This run uses the ASAP7 PDK with modified .lib files. The gates' delay, capacitance and power values were changed, so the results differ from those of the original ASAP7. The other PDK files (.lef, .gds, wire RC) are unchanged.

`src/rtl/wb_regfile_writer.sv`:
```
// wb_regfile_writer: MIPS writeback stage and architectural register file.
// Formats the MEM/WB writeback value and commits it to a 32x32 register file.
// Serves two combinational read ports with same-cycle write-through bypass.
// Keeps debug state (last write index/data and a write counter) for the board display.
module wb_regfile_writer #(
   parameter int DATA_WIDTH  = 32,
   parameter int NUM_REGS    = 32,
   parameter int COUNT_WIDTH = 16
) (
   input  logic                          Clk,
   input  logic                          Reset,
   input  logic                          WB_RegWrite,
   input  logic [1:0]                    WB_MemToReg,
   input  logic                          WB_halfbyte,
   input  logic                          WB_jr,
   input  logic [DATA_WIDTH-1:0]         WB_PCAddResult,
   input  logic [DATA_WIDTH-1:0]         WB_Read,
   input  logic [DATA_WIDTH-1:0]         WB_ALUResult,
   input  logic [$clog2(NUM_REGS)-1:0]   WB_RegDst,
   input  logic [$clog2(NUM_REGS)-1:0]   ReadRegister1,
   input  logic [$clog2(NUM_REGS)-1:0]   ReadRegister2,
   output logic [DATA_WIDTH-1:0]         ReadData1,
   output logic [DATA_WIDTH-1:0]         ReadData2,
   output logic [DATA_WIDTH-1:0]         WB_WriteData,
   output logic                          WB_WriteEn,
   output logic [$clog2(NUM_REGS)-1:0]   LastWriteReg,
   output logic [DATA_WIDTH-1:0]         LastWriteData,
   output logic [COUNT_WIDTH-1:0]        WriteCount
);

   localparam int IDX_WIDTH = $clog2(NUM_REGS);

   logic [DATA_WIDTH-1:0]  regs_r [NUM_REGS];
   logic [DATA_WIDTH-1:0]  write_data_s;
   logic                   write_en_s;
   logic [IDX_WIDTH-1:0]   last_write_reg_r;
   logic [DATA_WIDTH-1:0]  last_write_data_r;
   logic [COUNT_WIDTH-1:0] write_count_r;

   // Select the writeback source; halfword sign-extension only applies to memory loads.
   always_comb begin
      write_data_s = WB_ALUResult;
      case (WB_MemToReg)
         2'b00: write_data_s = WB_ALUResult;
         2'b01: begin
            if (WB_halfbyte) begin
               write_data_s = {{(DATA_WIDTH-16){WB_Read[15]}}, WB_Read[15:0]};
            end else begin
               write_data_s = WB_Read;
            end
         end
         2'b10: write_data_s = WB_PCAddResult;
         default: write_data_s = WB_ALUResult;  // reserved encoding behaves like ALU result
      endcase
   end

   // Qualify the write: jr never writes back, and $0 is hardwired to zero.
   always_comb begin
      write_en_s = WB_RegWrite & ~WB_jr & (WB_RegDst != {IDX_WIDTH{1'b0}});
   end

   // Read port 1: $0 reads zero, then same-cycle bypass, then storage.
   always_comb begin
      ReadData1 = {DATA_WIDTH{1'b0}};
      if (ReadRegister1 == {IDX_WIDTH{1'b0}}) begin
         ReadData1 = {DATA_WIDTH{1'b0}};
      end else if (write_en_s && (ReadRegister1 == WB_RegDst)) begin
         ReadData1 = write_data_s;
      end else begin
         ReadData1 = regs_r[ReadRegister1];
      end
   end

   // Read port 2: same priority as port 1, evaluated independently.
   always_comb begin
      ReadData2 = {DATA_WIDTH{1'b0}};
      if (ReadRegister2 == {IDX_WIDTH{1'b0}}) begin
         ReadData2 = {DATA_WIDTH{1'b0}};
      end else if (write_en_s && (ReadRegister2 == WB_RegDst)) begin
         ReadData2 = write_data_s;
      end else begin
         ReadData2 = regs_r[ReadRegister2];
      end
   end

   // Register file storage: cleared by reset, written on qualified commits.
   always_ff @(posedge Clk or negedge Reset) begin
      if (!Reset) begin
         for (int i = 0; i < NUM_REGS; i++) begin
            regs_r[i] <= {DATA_WIDTH{1'b0}};
         end
      end else if (write_en_s) begin
         regs_r[WB_RegDst] <= write_data_s;
      end
   end

   // Debug state: tracks the latest committed write and counts commits (wrapping).
   always_ff @(posedge Clk or negedge Reset) begin
      if (!Reset) begin
         last_write_reg_r  <= {IDX_WIDTH{1'b0}};
         last_write_data_r <= {DATA_WIDTH{1'b0}};
         write_count_r     <= {COUNT_WIDTH{1'b0}};
      end else if (write_en_s) begin
         last_write_reg_r  <= WB_RegDst;
         last_write_data_r <= write_data_s;
         write_count_r     <= write_count_r + COUNT_WIDTH'(1'b1);
      end
   end

   assign WB_WriteData  = write_data_s;
   assign WB_WriteEn    = write_en_s;
   assign LastWriteReg  = last_write_reg_r;
   assign LastWriteData = last_write_data_r;
   assign WriteCount    = write_count_r;

endmodule
```
`config.mk`:
```
export PLATFORM = asap7
export DESIGN_NAME = wb_regfile_writer
export DESIGN_NICKNAME = d
export VERILOG_FILES = /design/src/rtl/wb_regfile_writer.sv
export SDC_FILE = /design/constraint.sdc
export NUM_CORES = 2
export LEC_CHECK = 0
export BUFFER_PORTS_ARGS = -buffer_cell BUFx2_ASAP7_75t_R
export CORE_ASPECT_RATIO = 1.5
export CORE_UTILIZATION = 55
export CORNER = WC
export CTS_BUF_LIST = BUFx8_ASAP7_75t_R BUFx16f_ASAP7_75t_R
export DETAILED_ROUTE_END_ITERATION = 7
export PLACE_DENSITY = 0.85
export SYNTH_ARGS = -nofsm -noshare
export SYNTH_HDL_FRONTEND = slang
export SYNTH_SLANG_ARGS = --single-unit
export WC_NLDM_LIB_FILES = /design/modified/asap7sc7p5t_AO_RVT_SS_nldm_211120.lib /design/modified/asap7sc7p5t_INVBUF_RVT_SS_nldm_220122.lib /design/modified/asap7sc7p5t_OA_RVT_SS_nldm_211120.lib /design/modified/asap7sc7p5t_SIMPLE_RVT_SS_nldm_211120.lib /design/modified/asap7sc7p5t_SEQ_RVT_SS_nldm_220123.lib
```
`constraint.sdc`:
```
# times in ps, capacitances in fF
create_clock -name Clk -period 467 [get_ports Clk]
set_input_delay 23.35 -clock Clk [delete_from_list [all_inputs] [get_ports Clk]]
set_output_delay 23.35 -clock Clk [all_outputs]
set_load 10 [all_outputs]
```
`asap7_excerpts/config.mk`:
```
# From asap7/config.mk (excerpt)
# The design's config.mk overrides what is set with ?=.
export DONT_USE_CELLS          = *x1p*_ASAP7* *xp*_ASAP7*
export DONT_USE_CELLS          += SDF* ICG*
export PLACE_DENSITY ?= 0.60
export MIN_ROUTING_LAYER       ?= M2
export MIN_CLK_ROUTING_LAYER   ?= M4
export MAX_ROUTING_LAYER       ?= M7
```
`asap7_excerpts/tech.lef`:
```
# From asap7/lef/asap7_tech_1x_201209.lef (excerpt)
LAYER M1
  TYPE ROUTING ;
  DIRECTION VERTICAL ;
  PITCH 0.036 ;
  WIDTH 0.018 ;
END M1
LAYER M2
  TYPE ROUTING ;
  DIRECTION HORIZONTAL ;
  WIDTH 0.018 ;
  PITCH 0.045 0.036 ;
END M2
LAYER M3
  TYPE ROUTING ;
  DIRECTION VERTICAL ;
  PITCH 0.036 ;
  WIDTH 0.018 ;
END M3
LAYER M4
  TYPE ROUTING ;
  DIRECTION HORIZONTAL ;
  PITCH 0.048 ;
  WIDTH 0.024 ;
END M4
LAYER M5
  TYPE ROUTING ;
  DIRECTION VERTICAL ;
  PITCH 0.048 ;
  WIDTH 0.024 ;
END M5
LAYER M6
  TYPE ROUTING ;
  DIRECTION HORIZONTAL ;
  PITCH 0.064 ;
  WIDTH 0.032 ;
END M6
LAYER M7
  TYPE ROUTING ;
  DIRECTION VERTICAL ;
  PITCH 0.064 ;
  WIDTH 0.032 ;
  TYPE ROUTING ;
  DIRECTION VERTICAL ;
END M7
# From asap7/lef/asap7sc7p5t_28_R_1x_220121a.lef (excerpt)
SITE asap7sc7p5t
  CLASS CORE ;
  SIZE 0.054 BY 0.270 ;
END asap7sc7p5t
```
`asap7_excerpts/setRC.tcl`:
```
# From asap7/setRC.tcl (excerpt)
# Resistance in kohm and capacitance in fF, per um of wire. Final timing uses extracted values instead.
set_layer_rc -layer M2 -resistance 4.62311E-02 -capacitance 1.84542E-01
set_layer_rc -layer M3 -resistance 3.63251E-02 -capacitance 1.53955E-01
set_layer_rc -layer M4 -resistance 2.03083E-02 -capacitance 1.89434E-01
set_layer_rc -layer M5 -resistance 1.93005E-02 -capacitance 1.71593E-01
set_layer_rc -layer M6 -resistance 1.18619E-02 -capacitance 1.76146E-01
set_layer_rc -layer M7 -resistance 1.25311E-02 -capacitance 1.47030E-01
set_wire_rc -signal -resistance 3.23151E-02 -capacitance 1.73323E-01
set_wire_rc -clock -resistance 5.13971E-02 -capacitance 1.44549E-01
```
`asap7_excerpts/modified/cells.lib`:
```
/* modified .lib: these are not the original PDK's values */
/* An excerpt, not the whole library; the values are the modified ones that the flow read. It holds,
   for a selection of cell families, the type with the most instances after synthesis. Some cells of
   the worst setup path after synthesis are included. Delay tables are given for some arcs of that
   path, cut to the rows and columns near its slews and loads. Where several tables fit an arc's
   edges, the slowest sets its delay; tables that set no delay on this path are left out. The other
   tables are samples, cut to their first index points. All files have the units and conditions of
   the first. Other cells, attributes and tables are omitted. */
/* /design/modified/asap7sc7p5t_AO_RVT_SS_nldm_211120.lib (modified) */
library (asap7sc7p5t_AO_RVT_SS_nldm_211120) {
  delay_model : table_lookup;
  capacitive_load_unit (1,ff);
  leakage_power_unit : "1pW";
  time_unit : "1ps";
  voltage_unit : "1V";
  nom_voltage : 0.63;
  lu_table_template (delay_template_7x7_x1) {
    variable_1 : input_net_transition;
    variable_2 : total_output_net_capacitance;
  }
  cell (AO21x1_ASAP7_75t_R) {
    area : 0.08748;
    leakage_power () {
      value : 2840.11;
    }
    pin (Y) {
      direction : output;
      function : "(A1 * A2) + (B)";
      timing () {
        related_pin : "A2";
        timing_sense : positive_unate;
        timing_type : combinational;
        cell_rise (delay_template_7x7_x1) {
          index_1 ("80, 160");
          index_2 ("2.88, 5.76, 11.52");
          values ( \
            "60.9174, 80.948, 120.137", \
            "72.6334, 92.6097, 131.948" \
          );
        }
      }
      timing () {
        related_pin : "B";
        timing_sense : positive_unate;
        timing_type : combinational;
        when : "(!A1 * A2)";
        cell_rise (delay_template_7x7_x1) {
          index_1 ("10, 20, 40");
          index_2 ("2.88, 5.76");
          values ( \
            "37.9872, 57.6236", \
            "41.7524, 61.3811", \
            "47.8516, 67.5389" \
          );
        }
      }
    }
    pin (A1) {
      direction : input;
      capacitance : 0.607117;
      rise_capacitance : 0.607117;
      fall_capacitance : 0.598331;
    }
    pin (A2) {
      direction : input;
      capacitance : 0.623337;
      rise_capacitance : 0.623057;
      fall_capacitance : 0.623337;
    }
    pin (B) {
      direction : input;
      capacitance : 0.624386;
      rise_capacitance : 0.619902;
      fall_capacitance : 0.624386;
    }
  }
}
/* /design/modified/asap7sc7p5t_INVBUF_RVT_SS_nldm_220122.lib (modified) */
library (asap7sc7p5t_INVBUF_RVT_SS_nldm_211120) {
  lu_table_template (delay_template_7x7_x1) {
    variable_1 : input_net_transition;
    variable_2 : total_output_net_capacitance;
  }
  cell (BUFx2_ASAP7_75t_R) {
    area : 0.0729;
    leakage_power () {
      value : 3375.76;
    }
    pin (Y) {
      direction : output;
      function : "A";
      timing () {
        related_pin : "A";
        timing_sense : positive_unate;
        timing_type : combinational;
        cell_rise (delay_template_7x7_x1) {
          index_1 ("20, 40");
          index_2 ("11.52, 23.04, 46.08");
          values ( \
            "52.0946, 82.4354, 142.956", \
            "57.6301, 87.9786, 148.512" \
          );
        }
      }
    }
    pin (A) {
      direction : input;
      capacitance : 0.49637;
      rise_capacitance : 0.49637;
      fall_capacitance : 0.496248;
    }
  }
  cell (BUFx3_ASAP7_75t_R) {
    area : 0.08748;
    pin (Y) {
      direction : output;
      function : "A";
      timing () {
        related_pin : "A";
        timing_sense : positive_unate;
        timing_type : combinational;
        cell_rise (delay_template_7x7_x1) {
          index_1 ("5, 10, 20, 40, 80, 160");
          index_2 ("2.88, 5.76, 11.52");
          values ( \
            "20.8176, 26.3044, 36.675", \
            "22.2578, 27.7552, 38.1307", \
            "25.3192, 30.809, 41.1808", \
            "30.853, 36.318, 46.6825", \
            "38.9362, 44.5457, 54.9894", \
            "50.3124, 56.1042, 66.5031" \
          );
        }
      }
    }
    pin (A) {
      direction : input;
      capacitance : 0.575953;
      rise_capacitance : 0.575903;
      fall_capacitance : 0.575953;
    }
  }
  cell (INVx1_ASAP7_75t_R) {
    area : 0.04374;
    leakage_power () {
      value : 975.878;
    }
    pin (Y) {
      direction : output;
      function : "!A";
      timing () {
        related_pin : "A";
        timing_sense : negative_unate;
        timing_type : combinational;
        cell_rise (delay_template_7x7_x1) {
          index_1 ("5, 10");
          index_2 ("1.44, 2.88");
          values ( \
            "15.3545, 25.0726", \
            "17.2464, 26.9757" \
          );
        }
      }
    }
    pin (A) {
      direction : input;
      capacitance : 0.723457;
      rise_capacitance : 0.723457;
      fall_capacitance : 0.72264;
    }
  }
}
/* /design/modified/asap7sc7p5t_OA_RVT_SS_nldm_211120.lib (modified) */
library (asap7sc7p5t_OA_RVT_SS_nldm_211120) {
  lu_table_template (delay_template_7x7_x1) {
    variable_1 : input_net_transition;
    variable_2 : total_output_net_capacitance;
  }
  power_lut_template (power_template_7x7_x1) {
    variable_1 : input_transition_time;
    variable_2 : total_output_net_capacitance;
  }
  cell (OA211x2_ASAP7_75t_R) {
    area : 0.11664;
    leakage_power () {
      value : 3187.5;
    }
    pin (Y) {
      direction : output;
      function : "(A1 * B * C) + (A2 * B * C)";
      internal_power () {
        related_pin : "C";
        when : "(!A1 * A2 * B)";
        rise_power (power_template_7x7_x1) {
          index_1 ("5, 10, 20");
          index_2 ("1.44, 2.88, 5.76");
          values ( \
            "0.27543, 0.282648, 0.29291", \
            "0.274135, 0.281374, 0.291731", \
            "0.271854, 0.279668, 0.289881" \
          );
        }
      }
    }
    pin (A1) {
      direction : input;
      capacitance : 0.674252;
      rise_capacitance : 0.67058;
      fall_capacitance : 0.674252;
    }
    pin (A2) {
      direction : input;
      capacitance : 0.71729;
      rise_capacitance : 0.71729;
      fall_capacitance : 0.71662;
    }
    pin (B) {
      direction : input;
      capacitance : 0.543764;
      rise_capacitance : 0.543764;
      fall_capacitance : 0.536303;
    }
    pin (C) {
      direction : input;
      capacitance : 0.558982;
      rise_capacitance : 0.558982;
      fall_capacitance : 0.548721;
    }
  }
  cell (OA222x2_ASAP7_75t_R) {
    area : 0.17496;
    pin (Y) {
      direction : output;
      function : "(A1 * B1 * C1) + (A1 * B1 * C2) + (A1 * B2 * C1) + (A1 * B2 * C2) + (A2 * B1 * C1) + (A2 * B1 * C2) + (A2 * B2 * C1) + (A2 * B2 * C2)";
      timing () {
        related_pin : "B1";
        timing_sense : positive_unate;
        timing_type : combinational;
        when : "(!A1 * A2 * !B2 * !C1 * C2)";
        cell_rise (delay_template_7x7_x1) {
          index_1 ("20, 40, 80");
          index_2 ("2.88, 5.76");
          values ( \
            "38.246, 45.7061", \
            "41.5113, 48.9853", \
            "47.7003, 55.1878" \
          );
        }
      }
    }
    pin (A1) {
      direction : input;
      capacitance : 0.81607;
      rise_capacitance : 0.815286;
      fall_capacitance : 0.81607;
    }
    pin (A2) {
      direction : input;
      capacitance : 0.750377;
      rise_capacitance : 0.744934;
      fall_capacitance : 0.750377;
    }
    pin (B1) {
      direction : input;
      capacitance : 0.749419;
      rise_capacitance : 0.749419;
      fall_capacitance : 0.742565;
    }
    pin (B2) {
      direction : input;
      capacitance : 0.684871;
      rise_capacitance : 0.684871;
      fall_capacitance : 0.683873;
    }
    pin (C1) {
      direction : input;
      capacitance : 0.754575;
      rise_capacitance : 0.754575;
      fall_capacitance : 0.746274;
    }
    pin (C2) {
      direction : input;
      capacitance : 0.709759;
      rise_capacitance : 0.709759;
      fall_capacitance : 0.707467;
    }
  }
}
/* /design/modified/asap7sc7p5t_SIMPLE_RVT_SS_nldm_211120.lib (modified) */
library (asap7sc7p5t_SIMPLE_RVT_SS_nldm_211120) {
  lu_table_template (delay_template_7x7_x1) {
    variable_1 : input_net_transition;
    variable_2 : total_output_net_capacitance;
  }
  power_lut_template (power_template_7x7_x1) {
    variable_1 : input_transition_time;
    variable_2 : total_output_net_capacitance;
  }
  cell (AND2x2_ASAP7_75t_R) {
    area : 0.08748;
    leakage_power () {
      value : 3568.37;
    }
    pin (Y) {
      direction : output;
      function : "(A * B)";
      timing () {
        related_pin : "A";
        timing_sense : positive_unate;
        timing_type : combinational;
        cell_rise (delay_template_7x7_x1) {
          index_1 ("5, 10, 20");
          index_2 ("1.44, 2.88, 5.76");
          values ( \
            "32.8647, 39.4544, 51.0609", \
            "34.5208, 41.1073, 52.7219", \
            "37.5632, 44.1292, 55.7402" \
          );
        }
      }
    }
    pin (A) {
      direction : input;
      capacitance : 0.438546;
      rise_capacitance : 0.438546;
      fall_capacitance : 0.428411;
    }
    pin (B) {
      direction : input;
      capacitance : 0.48058;
      rise_capacitance : 0.48009;
      fall_capacitance : 0.48058;
    }
  }
  cell (NAND2x1_ASAP7_75t_R) {
    area : 0.08748;
    leakage_power () {
      value : 2009.2;
    }
    pin (Y) {
      direction : output;
      function : "(!A) + (!B)";
      timing () {
        related_pin : "A";
        timing_sense : negative_unate;
        timing_type : combinational;
        cell_rise (delay_template_7x7_x1) {
          index_1 ("5, 10");
          index_2 ("0.72, 1.44");
          values ( \
            "14.7943, 19.4853", \
            "16.4193, 21.1507" \
          );
        }
      }
    }
    pin (A) {
      direction : input;
      capacitance : 1.01739;
      rise_capacitance : 1.01739;
      fall_capacitance : 0.981662;
    }
    pin (B) {
      direction : input;
      capacitance : 1.01689;
      rise_capacitance : 1.01679;
      fall_capacitance : 1.01689;
    }
  }
  cell (NOR2x1_ASAP7_75t_R) {
    area : 0.08748;
    leakage_power () {
      value : 1474.26;
    }
    pin (Y) {
      direction : output;
      function : "(!A * !B)";
      timing () {
        related_pin : "A";
        timing_sense : negative_unate;
        timing_type : combinational;
        cell_rise (delay_template_7x7_x1) {
          index_1 ("5, 10");
          index_2 ("0.72, 1.44");
          values ( \
            "16.3153, 21.7559", \
            "18.2249, 23.7058" \
          );
        }
      }
      internal_power () {
        related_pin : "B";
        rise_power (power_template_7x7_x1) {
          index_1 ("5, 10");
          index_2 ("0.72, 1.44, 2.88");
          values ( \
            "0.286501, 0.29067, 0.29296", \
            "0.278819, 0.283821, 0.288005" \
          );
        }
      }
    }
    pin (A) {
      direction : input;
      capacitance : 1.29748;
      rise_capacitance : 1.26007;
      fall_capacitance : 1.29748;
    }
    pin (B) {
      direction : input;
      capacitance : 1.3188;
      rise_capacitance : 1.3188;
      fall_capacitance : 1.31642;
    }
  }
  cell (OR2x2_ASAP7_75t_R) {
    area : 0.08748;
    pin (Y) {
      direction : output;
      function : "(A) + (B)";
      timing () {
        related_pin : "B";
        timing_sense : positive_unate;
        timing_type : combinational;
        cell_rise (delay_template_7x7_x1) {
          index_1 ("20, 40");
          index_2 ("1.44, 2.88");
          values ( \
            "20.6992, 24.276", \
            "25.3525, 28.9161" \
          );
        }
      }
    }
    pin (A) {
      direction : input;
      capacitance : 0.55345;
      rise_capacitance : 0.543632;
      fall_capacitance : 0.55345;
    }
    pin (B) {
      direction : input;
      capacitance : 0.569581;
      rise_capacitance : 0.569581;
      fall_capacitance : 0.568404;
    }
  }
  cell (OR3x1_ASAP7_75t_R) {
    area : 0.08748;
    leakage_power () {
      value : 2619.79;
    }
    pin (Y) {
      direction : output;
      function : "(A) + (B) + (C)";
    }
    pin (A) {
      direction : input;
      capacitance : 0.642539;
      rise_capacitance : 0.642539;
      fall_capacitance : 0.641674;
    }
    pin (B) {
      direction : input;
      capacitance : 0.597757;
      rise_capacitance : 0.590042;
      fall_capacitance : 0.597757;
    }
    pin (C) {
      direction : input;
      capacitance : 0.598366;
      rise_capacitance : 0.587913;
      fall_capacitance : 0.598366;
    }
  }
  cell (TIEHIx1_ASAP7_75t_R) {
    area : 0.04374;
    leakage_power () {
      value : 2.39246;
    }
    pin (H) {
      direction : output;
      function : "1";
    }
  }
  cell (XNOR2x2_ASAP7_75t_R) {
    area : 0.16038;
    leakage_power () {
      value : 4263.95;
    }
    pin (Y) {
      direction : output;
      function : "(A * B) + (!A * !B)";
      timing () {
        related_pin : "A";
        timing_sense : positive_unate;
        timing_type : combinational;
        when : "B";
        cell_rise (delay_template_7x7_x1) {
          index_1 ("5, 10");
          index_2 ("1.44, 2.88");
          values ( \
            "21.9136, 25.9578", \
            "22.823, 26.8686" \
          );
        }
      }
    }
    pin (A) {
      direction : input;
      capacitance : 1.27209;
      rise_capacitance : 1.27094;
      fall_capacitance : 1.27209;
    }
    pin (B) {
      direction : input;
      capacitance : 1.2109;
      rise_capacitance : 1.2109;
      fall_capacitance : 1.09084;
    }
  }
}
/* /design/modified/asap7sc7p5t_SEQ_RVT_SS_nldm_220123.lib (modified) */
library (asap7sc7p5t_SEQ_RVT_SS_nldm_220123) {
  lu_table_template (delay_template_7x7) {
    variable_1 : input_net_transition;
    variable_2 : total_output_net_capacitance;
  }
  power_lut_template (passive_power_template_7x1) {
    variable_1 : input_transition_time;
  }
  cell (DFFASRHQNx1_ASAP7_75t_R) {
    area : 0.37908;
    leakage_power () {
      value : 7087.77;
    }
    pin (QN) {
      direction : output;
      function : "IQN";
      timing () {
        related_pin : "CLK";
        timing_sense : non_unate;
        timing_type : rising_edge;
        cell_rise (delay_template_7x7) {
          index_1 ("5, 10, 20");
          index_2 ("0.72, 1.44");
          values ( \
            "51.2795, 56.8085", \
            "52.5321, 58.071", \
            "55.0606, 60.6048" \
          );
        }
      }
    }
    pin (CLK) {
      direction : input;
      capacitance : 0.460021;
      rise_capacitance : 0.460021;
      fall_capacitance : 0.4594;
      internal_power () {
        when : "(!D * !RESETN * !SETN * !QN)";
        rise_power (passive_power_template_7x1) {
          index_1 ("5, 10, 20");
          values ( \
            "0.241986, 0.240193, 0.237355" \
          );
        }
      }
    }
    pin (D) {
      direction : input;
      capacitance : 0.55948;
      rise_capacitance : 0.55948;
      fall_capacitance : 0.552995;
    }
    pin (RESETN) {
      direction : input;
      capacitance : 0.746267;
      rise_capacitance : 0.746267;
      fall_capacitance : 0.74313;
    }
    pin (SETN) {
      direction : input;
      capacitance : 1.08799;
      rise_capacitance : 1.08799;
      fall_capacitance : 1.08745;
    }
    ff (IQN,IQNN) {
      clear : "!SETN";
      clocked_on : "CLK";
      next_state : "!D";
      preset : "!RESETN";
    }
  }
}
```
# results with the modified .lib
Word level (Yosys, flattened, before mapping)
Index checks and enable logic that the tools add are counted.

Word-level logic and storage cells: 71. Bits of input ports: 118. Output and inout port bits: 150. Register bits after elaboration: 1077.

$add $sub $neg: 1. Muxes and demuxes: 15. Bitwise logic cells: 6. Magnitude comparators: 4. Equality and inequality tests: 4. Reduce and logical (&&, ||, !) cells: 6.

Operators with widths (number): $bwmux 1024 (1); $bmux 32 s5 (2); $mux 32 (10); $demux 32 s5 (1); $pmux 32 s2 (1); $ge 6x6->1 const B (3); $not 5->6 (3); $add 16x1->16 const B (1); $eq 5x5->1 (2); $logic_not 5->1 (2); $lt 6x1->1 const B (1); $reduce_bool 5->1 (1); $logic_and 1x1->1 (3); $and 1x1->1 (2); $eq 2x1->1 const B (1); $eq 2x2->1 const B (1); $not 1->1 (1).

Depth between registers and ports, before layout
Word-level depth: 6. Gate-level depth with buffers: 10. Mapped depth without buffers: 6.

Least setup slack after synthesis
No wires, ideal clock.

Path type: input-to-output. Start point: in WB_MemToReg[0]. End point: out ReadData2[24]. Buffers on the path: 3. Arrival: 415.0 ps. Stages on the path: 8. Path slack: 28.6 ps. Required time: 443.6 ps. Cells stage by stage: INVx1 -> OR2x2 -> BUFx3 -> AO21x1 -> BUFx3 -> OA222x2 -> BUFx2 -> AO21x1.

Longest elaborated chain between the ends: 4. Elaborated cells between the ends (all ways): 5. Classes of those cells: eq/ne: 2; mux: 3.

Ends and longest elaborated chain: start, declared (line 13) `input logic [1:0] WB_MemToReg,`; $eq 2x2->1 or $eq 2x1->1 (tied branches) (line 43) `case (WB_MemToReg)`; $pmux 32 s2 (*) (line 43); net WB_WriteData[24] (line 24) `output logic [DATA_WIDTH-1:0] WB_WriteData,`; $mux 32 (*) (line 79) `end else if (write_en_s && (ReadRegister2 == WB_RegDst)) begin`; $mux 32 (*) (line 77) `if (ReadRegister2 == {IDX_WIDTH{1'b0}}) begin`; end, declared (line 23) `output logic [DATA_WIDTH-1:0] ReadData2,`.

The timed path passes the listed nets; every way through them passes the cells marked *.

Worst setup path in the final report
Start point: reg regs_r[207] in the netlist's numbering. End point: out ReadData1[15].

Longest elaborated chain between the ends: 5.

Ends and longest elaborated chain: start, declared (line 33) `logic [DATA_WIDTH-1:0] regs_r [NUM_REGS];`; start signal, assigned by index (line 90) `regs_r[i] <= {DATA_WIDTH{1'b0}};`; start signal, assigned by index (line 93) `regs_r[WB_RegDst] <= write_data_s;`; $bmux 32 s5 (line 70) `ReadData1 = regs_r[ReadRegister1];`; $mux 32 (not written as such) (2 in series) (line 70); $mux 32 (line 67) `end else if (write_en_s && (ReadRegister1 == WB_RegDst)) begin`; $mux 32 (line 65) `if (ReadRegister1 == {IDX_WIDTH{1'b0}}) begin`; end, declared (line 22) `output logic [DATA_WIDTH-1:0] ReadData1,`.

No other way between the ends. The select of a mux whose other input is x is not followed.

Cells and area after synthesis, for the excerpt's cell types
Instances and area: DFFASRHQNx1 (number 1045, total area 396.139 um^2); NOR2x1 (number 1042, total area 91.154 um^2); AO21x1 (number 920, total area 80.482 um^2); NAND2x1 (number 777, total area 67.972 um^2); OA211x2 (number 764, total area 89.113 um^2); INVx1 (number 589, total area 25.763 um^2); BUFx2 (number 509, total area 37.106 um^2); AND2x2 (number 234, total area 20.470 um^2); OR3x1 (number 122, total area 10.673 um^2); BUFx3 (number 103, total area 9.010 um^2); OR2x2 (number 35, total area 3.062 um^2); XNOR2x2 (number 21, total area 3.368 um^2); OA222x2 (number 16, total area 2.799 um^2); TIEHIx1 (number 1, total area 0.044 um^2); types not in the excerpt (33) (number 1223, total area 140.420 um^2); total (number 7401, total area 977.574 um^2).

Worst setup path after synthesis, arc by arc
No wires, ideal clock.

Path type: input-to-output. Input arrival: 23.4 ps.

Arcs: INVx1 (timing arc A->Y, transitions fall->rise, slew at the input 0.0 ps, output load 1.59 fF, cell delay 14.4 ps, arrival at the output 37.8 ps); OR2x2 (timing arc B->Y, transitions rise->rise, slew at the input 27.4 ps, output load 0.58 fF, cell delay 20.3 ps, arrival at the output 58.1 ps); BUFx3 (timing arc A->Y, transitions rise->rise, slew at the input 7.8 ps, output load 6.25 fF, cell delay 28.0 ps, arrival at the output 86.1 ps); AO21x1 (timing arc B->Y, transitions rise->rise, slew at the input 29.2 ps, output load 5.07 fF, cell delay 59.5 ps, arrival at the output 145.6 ps); BUFx3 (timing arc A->Y, transitions rise->rise, slew at the input 81.9 ps, output load 7.43 fF, cell delay 47.8 ps, arrival at the output 193.5 ps); OA222x2 (timing arc B1->Y, transitions rise->rise, slew at the input 35.0 ps, output load 4.37 fF, cell delay 44.6 ps, arrival at the output 238.0 ps); BUFx2 (timing arc A->Y, transitions rise->rise, slew at the input 29.3 ps, output load 15.50 fF, cell delay 65.1 ps, arrival at the output 303.1 ps); AO21x1 (timing arc A2->Y, transitions rise->rise, slew at the input 94.0 ps, output load 10.00 fF, cell delay 111.9 ps, arrival at the output 415.0 ps).

Arrival: 415.0 ps. Required time: 443.6 ps. Path slack: 28.6 ps.

# results with the modified .lib
==> qor.txt <==
=====================================================================================
Outcome                                                                  finished, violations left
Violated checks                                                          negative setup slack
Post-synthesis sequential area ratio                                            0.405
FF-to-FF path depth                                                                 6
Die ar.                                                                     1950 um^2
Clock-pin slew of the registers on the worst-case setup and hold paths          21 ps
Power density over the cells                                             7490 nW/um^2
Req. time, crit path                                                           444 ps
H-tree levels                                                                       2
Input/output buffers                                                              267
Max Cap Violations                                                                  0
Number of max-slew violations in the final report                                   0
Post-place setup slack                                                       -27.9 ps
Endpoints failing setup                                                            31
Post-detail-place hpwl                                                        23.5 mm
Routed length on M2                                                           7.03 mm
Count of state elements after synthesis                                          1045
Syn. warnings                                                                       1
Final setup skew                                                              5.46 ps
Slew at the pin with the worst max-slew slack                                  230 ps
Share of the core filled with cells                                             0.639
Final worst path period share                                                    1.07
Endpoint class of the critical path                                        output pin
M3 wire length                                                                15.9 mm
Critical setup path kind                                                      reg2out
Gp weighted congestion                                                          0.680
Post-Syn Instances                                                               7401
Number of ports placed on the die boundary                                        268
Number of global-route vias before repair                                       72247
CTS root buf                                                             BUFx16f_ASAP7_75t_R
Post-route worst setup slack                                                 -34.2 ps
CTS tree                                                                        built
Worst Hold Class                                                               in2reg
Synth Area per Inst                                                        0.132 um^2
Post-detailed-route DRC marker count                                                0
Total gr overflow                                                                   0
Average detailed-routed wire length per instance                              3.46 um
Vias/cell                                                                        8.66
Worst stage delay on the critical path                                          75 ps
Worst hold slack                                                              14.6 ps
Synthesis-to-layout area growth                                                 15.1%
Wire length after detailed routing                                            32.9 mm
Maximum clock path buffer count                                                     3
Largest vdd supply drop                                                     0.00460 V
Category of the worst setup path launch point                               flip-flop
Maximum clock rate                                                           2.00 GHz
Tot GR Track Use                                                                0.194
X dimension of the die                                                        36.4 um
RSZ-0062 raised after global routing                                              yes
Die Y                                                                         53.6 um
Placement row count                                                               190
Netlist Area Pre-Place                                                       978 um^2
Net count of the finished layout                                                 9099
Share of final-layout standard cells stronger than drive strength 1             0.350
Final Hold Violating Endpoints                                                      0
Number of iterations in the first detailed-routing pass                             5
Standard cell core area                                                     1760 um^2
Arrival @ worst endpoint                                                       478 ps
Cell at the slowest stage of the critical path                           AO222x2_ASAP7_75t_R
Remaining max-slew budget at the tightest pin                                   0.282
Leak Pwr                                                                     19100 nW
Inserted Clock Buffers                                                             54
DRT iter0 DRCs                                                                   3369
Number of nets with antenna violations after detailed routing                       0
Cell depth of the worst hold path                                                   3
Largest net degree at the start of global routing                                  71
Clock network latency to the later pin of the worst-skew pair                  105 ps
Unique masters post-synth                                                          47
First-pass GRT wire length                                                    45.6 mm
Ordered cell list for the critical path                                  AND2x2 -> AO21x1 -> AO22x2 -> AOI221x1 -> AO222x2 -> AO221x1 -> BUFx6f
Starting density of the core                                                    0.555
Maximum fanout encountered on the critical timing path                              2
Final period demand of the worst path                                          501 ps
Clock sink count                                                                 1045
Total number of vias                                                            82333
Total negative setup slack                                                    -329 ps
Top routing layer in use                                                           M7
Antenna cells                                                                       0
Length of routed M4 wiring                                                    6.88 mm
=====================================================================================
[kinds of logic (layout without fill, tap and decap cells)]
family | Yosys count | count (layout) | share of synthesized area
AO/OA/AOI/OAI | 2610 | 2610 | 0.280
AND/OR/NAND/NOR | 2396 | 2396 | 0.218
flip-flops | 1045 | 1045 | 0.405
other | 1 | 1045 | 0.0000447
buffers and inverters | 1325 | 1906 | 0.0922
XOR/XNOR | 24 | 24 | 0.00394
[cell type report]
class                           count  area (um^2)
Clock buffer                       64         19.7
Clock inverter                     37         3.32
Fill cell                        8021          637
Inverter                          596         27.0
Multi-Input combinational cell   5030          492
Sequential cell                  1045          396
Tap cell                          476         13.9
Tie cell                         1045         45.7
Timing Repair Buffer             1208          127
Timing Repair inverter              1       0.0875
[stage by stage]
step                      power [mW]  instances  area (um^2)
after floorplan                 5.94       8445         1020
after global placement          6.38       9160         1070
after detailed placement        6.43       9160         1070
after CTS                       8.30       9451         1120
after global routing            8.55       9502         1120
final                           8.42       9502         1120
[cell usage after synthesis, drive strengths merged]
cell type	instances	area (um^2)
AOI22	35	5.10
AO21	1339	123
OA22	19	2.77
INV	596	26.2
OA33	13	1.90
AO33	2	0.292
TIEHI	1	0.0437
AND5	4	0.642
AO221	58	8.46
OA31	2	0.437
OA21	250	25.5
NAND3	1	0.292
OR2	35	3.06
AO32	36	4.20
AO222	8	1.40
OR5	38	4.45
OA211	764	89.1
NOR2	1057	93.3
AND2	234	20.5
AOI211	4	0.700
AOI21	11	1.28
AO22	7	0.919
AND4	5	0.510
AND3	67	5.86
AOI221	8	1.63
DFFASRHQN	1045	396
OR4	52	5.32
OA222	16	2.80
XOR2	3	0.481
OR3	122	10.7
NAND2	781	68.6
BUF	729	64.0
OAI21	38	4.43
XNOR2	21	3.37
[timing repair]
action / 4_1_cts / 5_1_grt
cloned: 0 / 2
pin swaps: 99 / 59
endpoints found under the setup margin: 63 / 57
setup buffers: 172 / 52
hold buffers: 18 / 0
hold endpoints to repair: 89 / 0
resized for setup: 188 / 55
[report_power, final]
| group | total [mW] | switching [mW] | leakage [nW] | internal, mW |
|---|---|---|---|---|
| sequential | 3.38 | 0.507 | 5080 | 2.87 |
| clock | 1.75 | 0.795 | 826 | 0.959 |
| combinational | 3.29 | 1.36 | 13200 | 1.91 |
| total | 8.42 | 2.67 | 19100 | 5.74 |
[layout by cell type (no fill, tap or decap), types with 12 or more instances in the layout]
cell	count
OAI21x1_ASAP7_75t_R	38
OA33x2_ASAP7_75t_R	13
INVx2_ASAP7_75t_R	32
OR5x1_ASAP7_75t_R	37
OR2x2_ASAP7_75t_R	35
AO221x1_ASAP7_75t_R	58
OR3x1_ASAP7_75t_R	122
BUFx6f_ASAP7_75t_R	372
INVx1_ASAP7_75t_R	576
OA222x2_ASAP7_75t_R	16
AND2x2_ASAP7_75t_R	233
OA21x2_ASAP7_75t_R	250
NAND2x1_ASAP7_75t_R	777
AO32x1_ASAP7_75t_R	36
OA22x2_ASAP7_75t_R	19
AO21x2_ASAP7_75t_R	430
XNOR2x2_ASAP7_75t_R	21
BUFx3_ASAP7_75t_R	592
BUFx12f_ASAP7_75t_R	12
OA211x2_ASAP7_75t_R	764
BUFx16f_ASAP7_75t_R	58
NOR2x2_ASAP7_75t_R	15
NOR2x1_ASAP7_75t_R	1042
TIEHIx1_ASAP7_75t_R	1045
OR4x1_ASAP7_75t_R	51
AND3x1_ASAP7_75t_R	64
AOI22x1_ASAP7_75t_R	35
DFFASRHQNx1_ASAP7_75t_R	1045
AO21x1_ASAP7_75t_R	909
BUFx2_ASAP7_75t_R	215
[sequential cells by signal, summed over array words and instances (netlist names)]
| register | flops |
|---|---|
| regs_r | 992 |
| LastWriteData | 32 |
| WriteCount | 16 |
| LastWriteReg | 5 |
[per-layer routing]
layer / up-vias / global-route usage
M7: - / 0.00400
M6: 21 / 0.00134
M5: 102 / 0.102
M4: 1682 / 0.0759
M3: 10063 / 0.397
M2: 43239 / 0.379
M1: 27226 / -
[critical path, delay by kind of cell (launching register included)]
family                 cells  cell delay [ps]
AO/OA/AOI/OAI              5              231
flip-flops                 1               63
buffers and inverters      1               38
AND/OR/NAND/NOR            1               38
[final timing paths]
check                                 start             end  slack (ps)
setup / recovery                regs_r[207]   ReadData1[15]         -34
hold / removal             WB_ALUResult[31]     regs_r[319]          15
setup reg to reg              WriteCount[0]  WriteCount[15]         100
hold reg to reg              WriteCount[15]  WriteCount[15]          85
max in group asynchronous             Reset     regs_r[476]         306
min in group asynchronous             Reset     regs_r[501]          23
(Power assumes the default switching activity.)
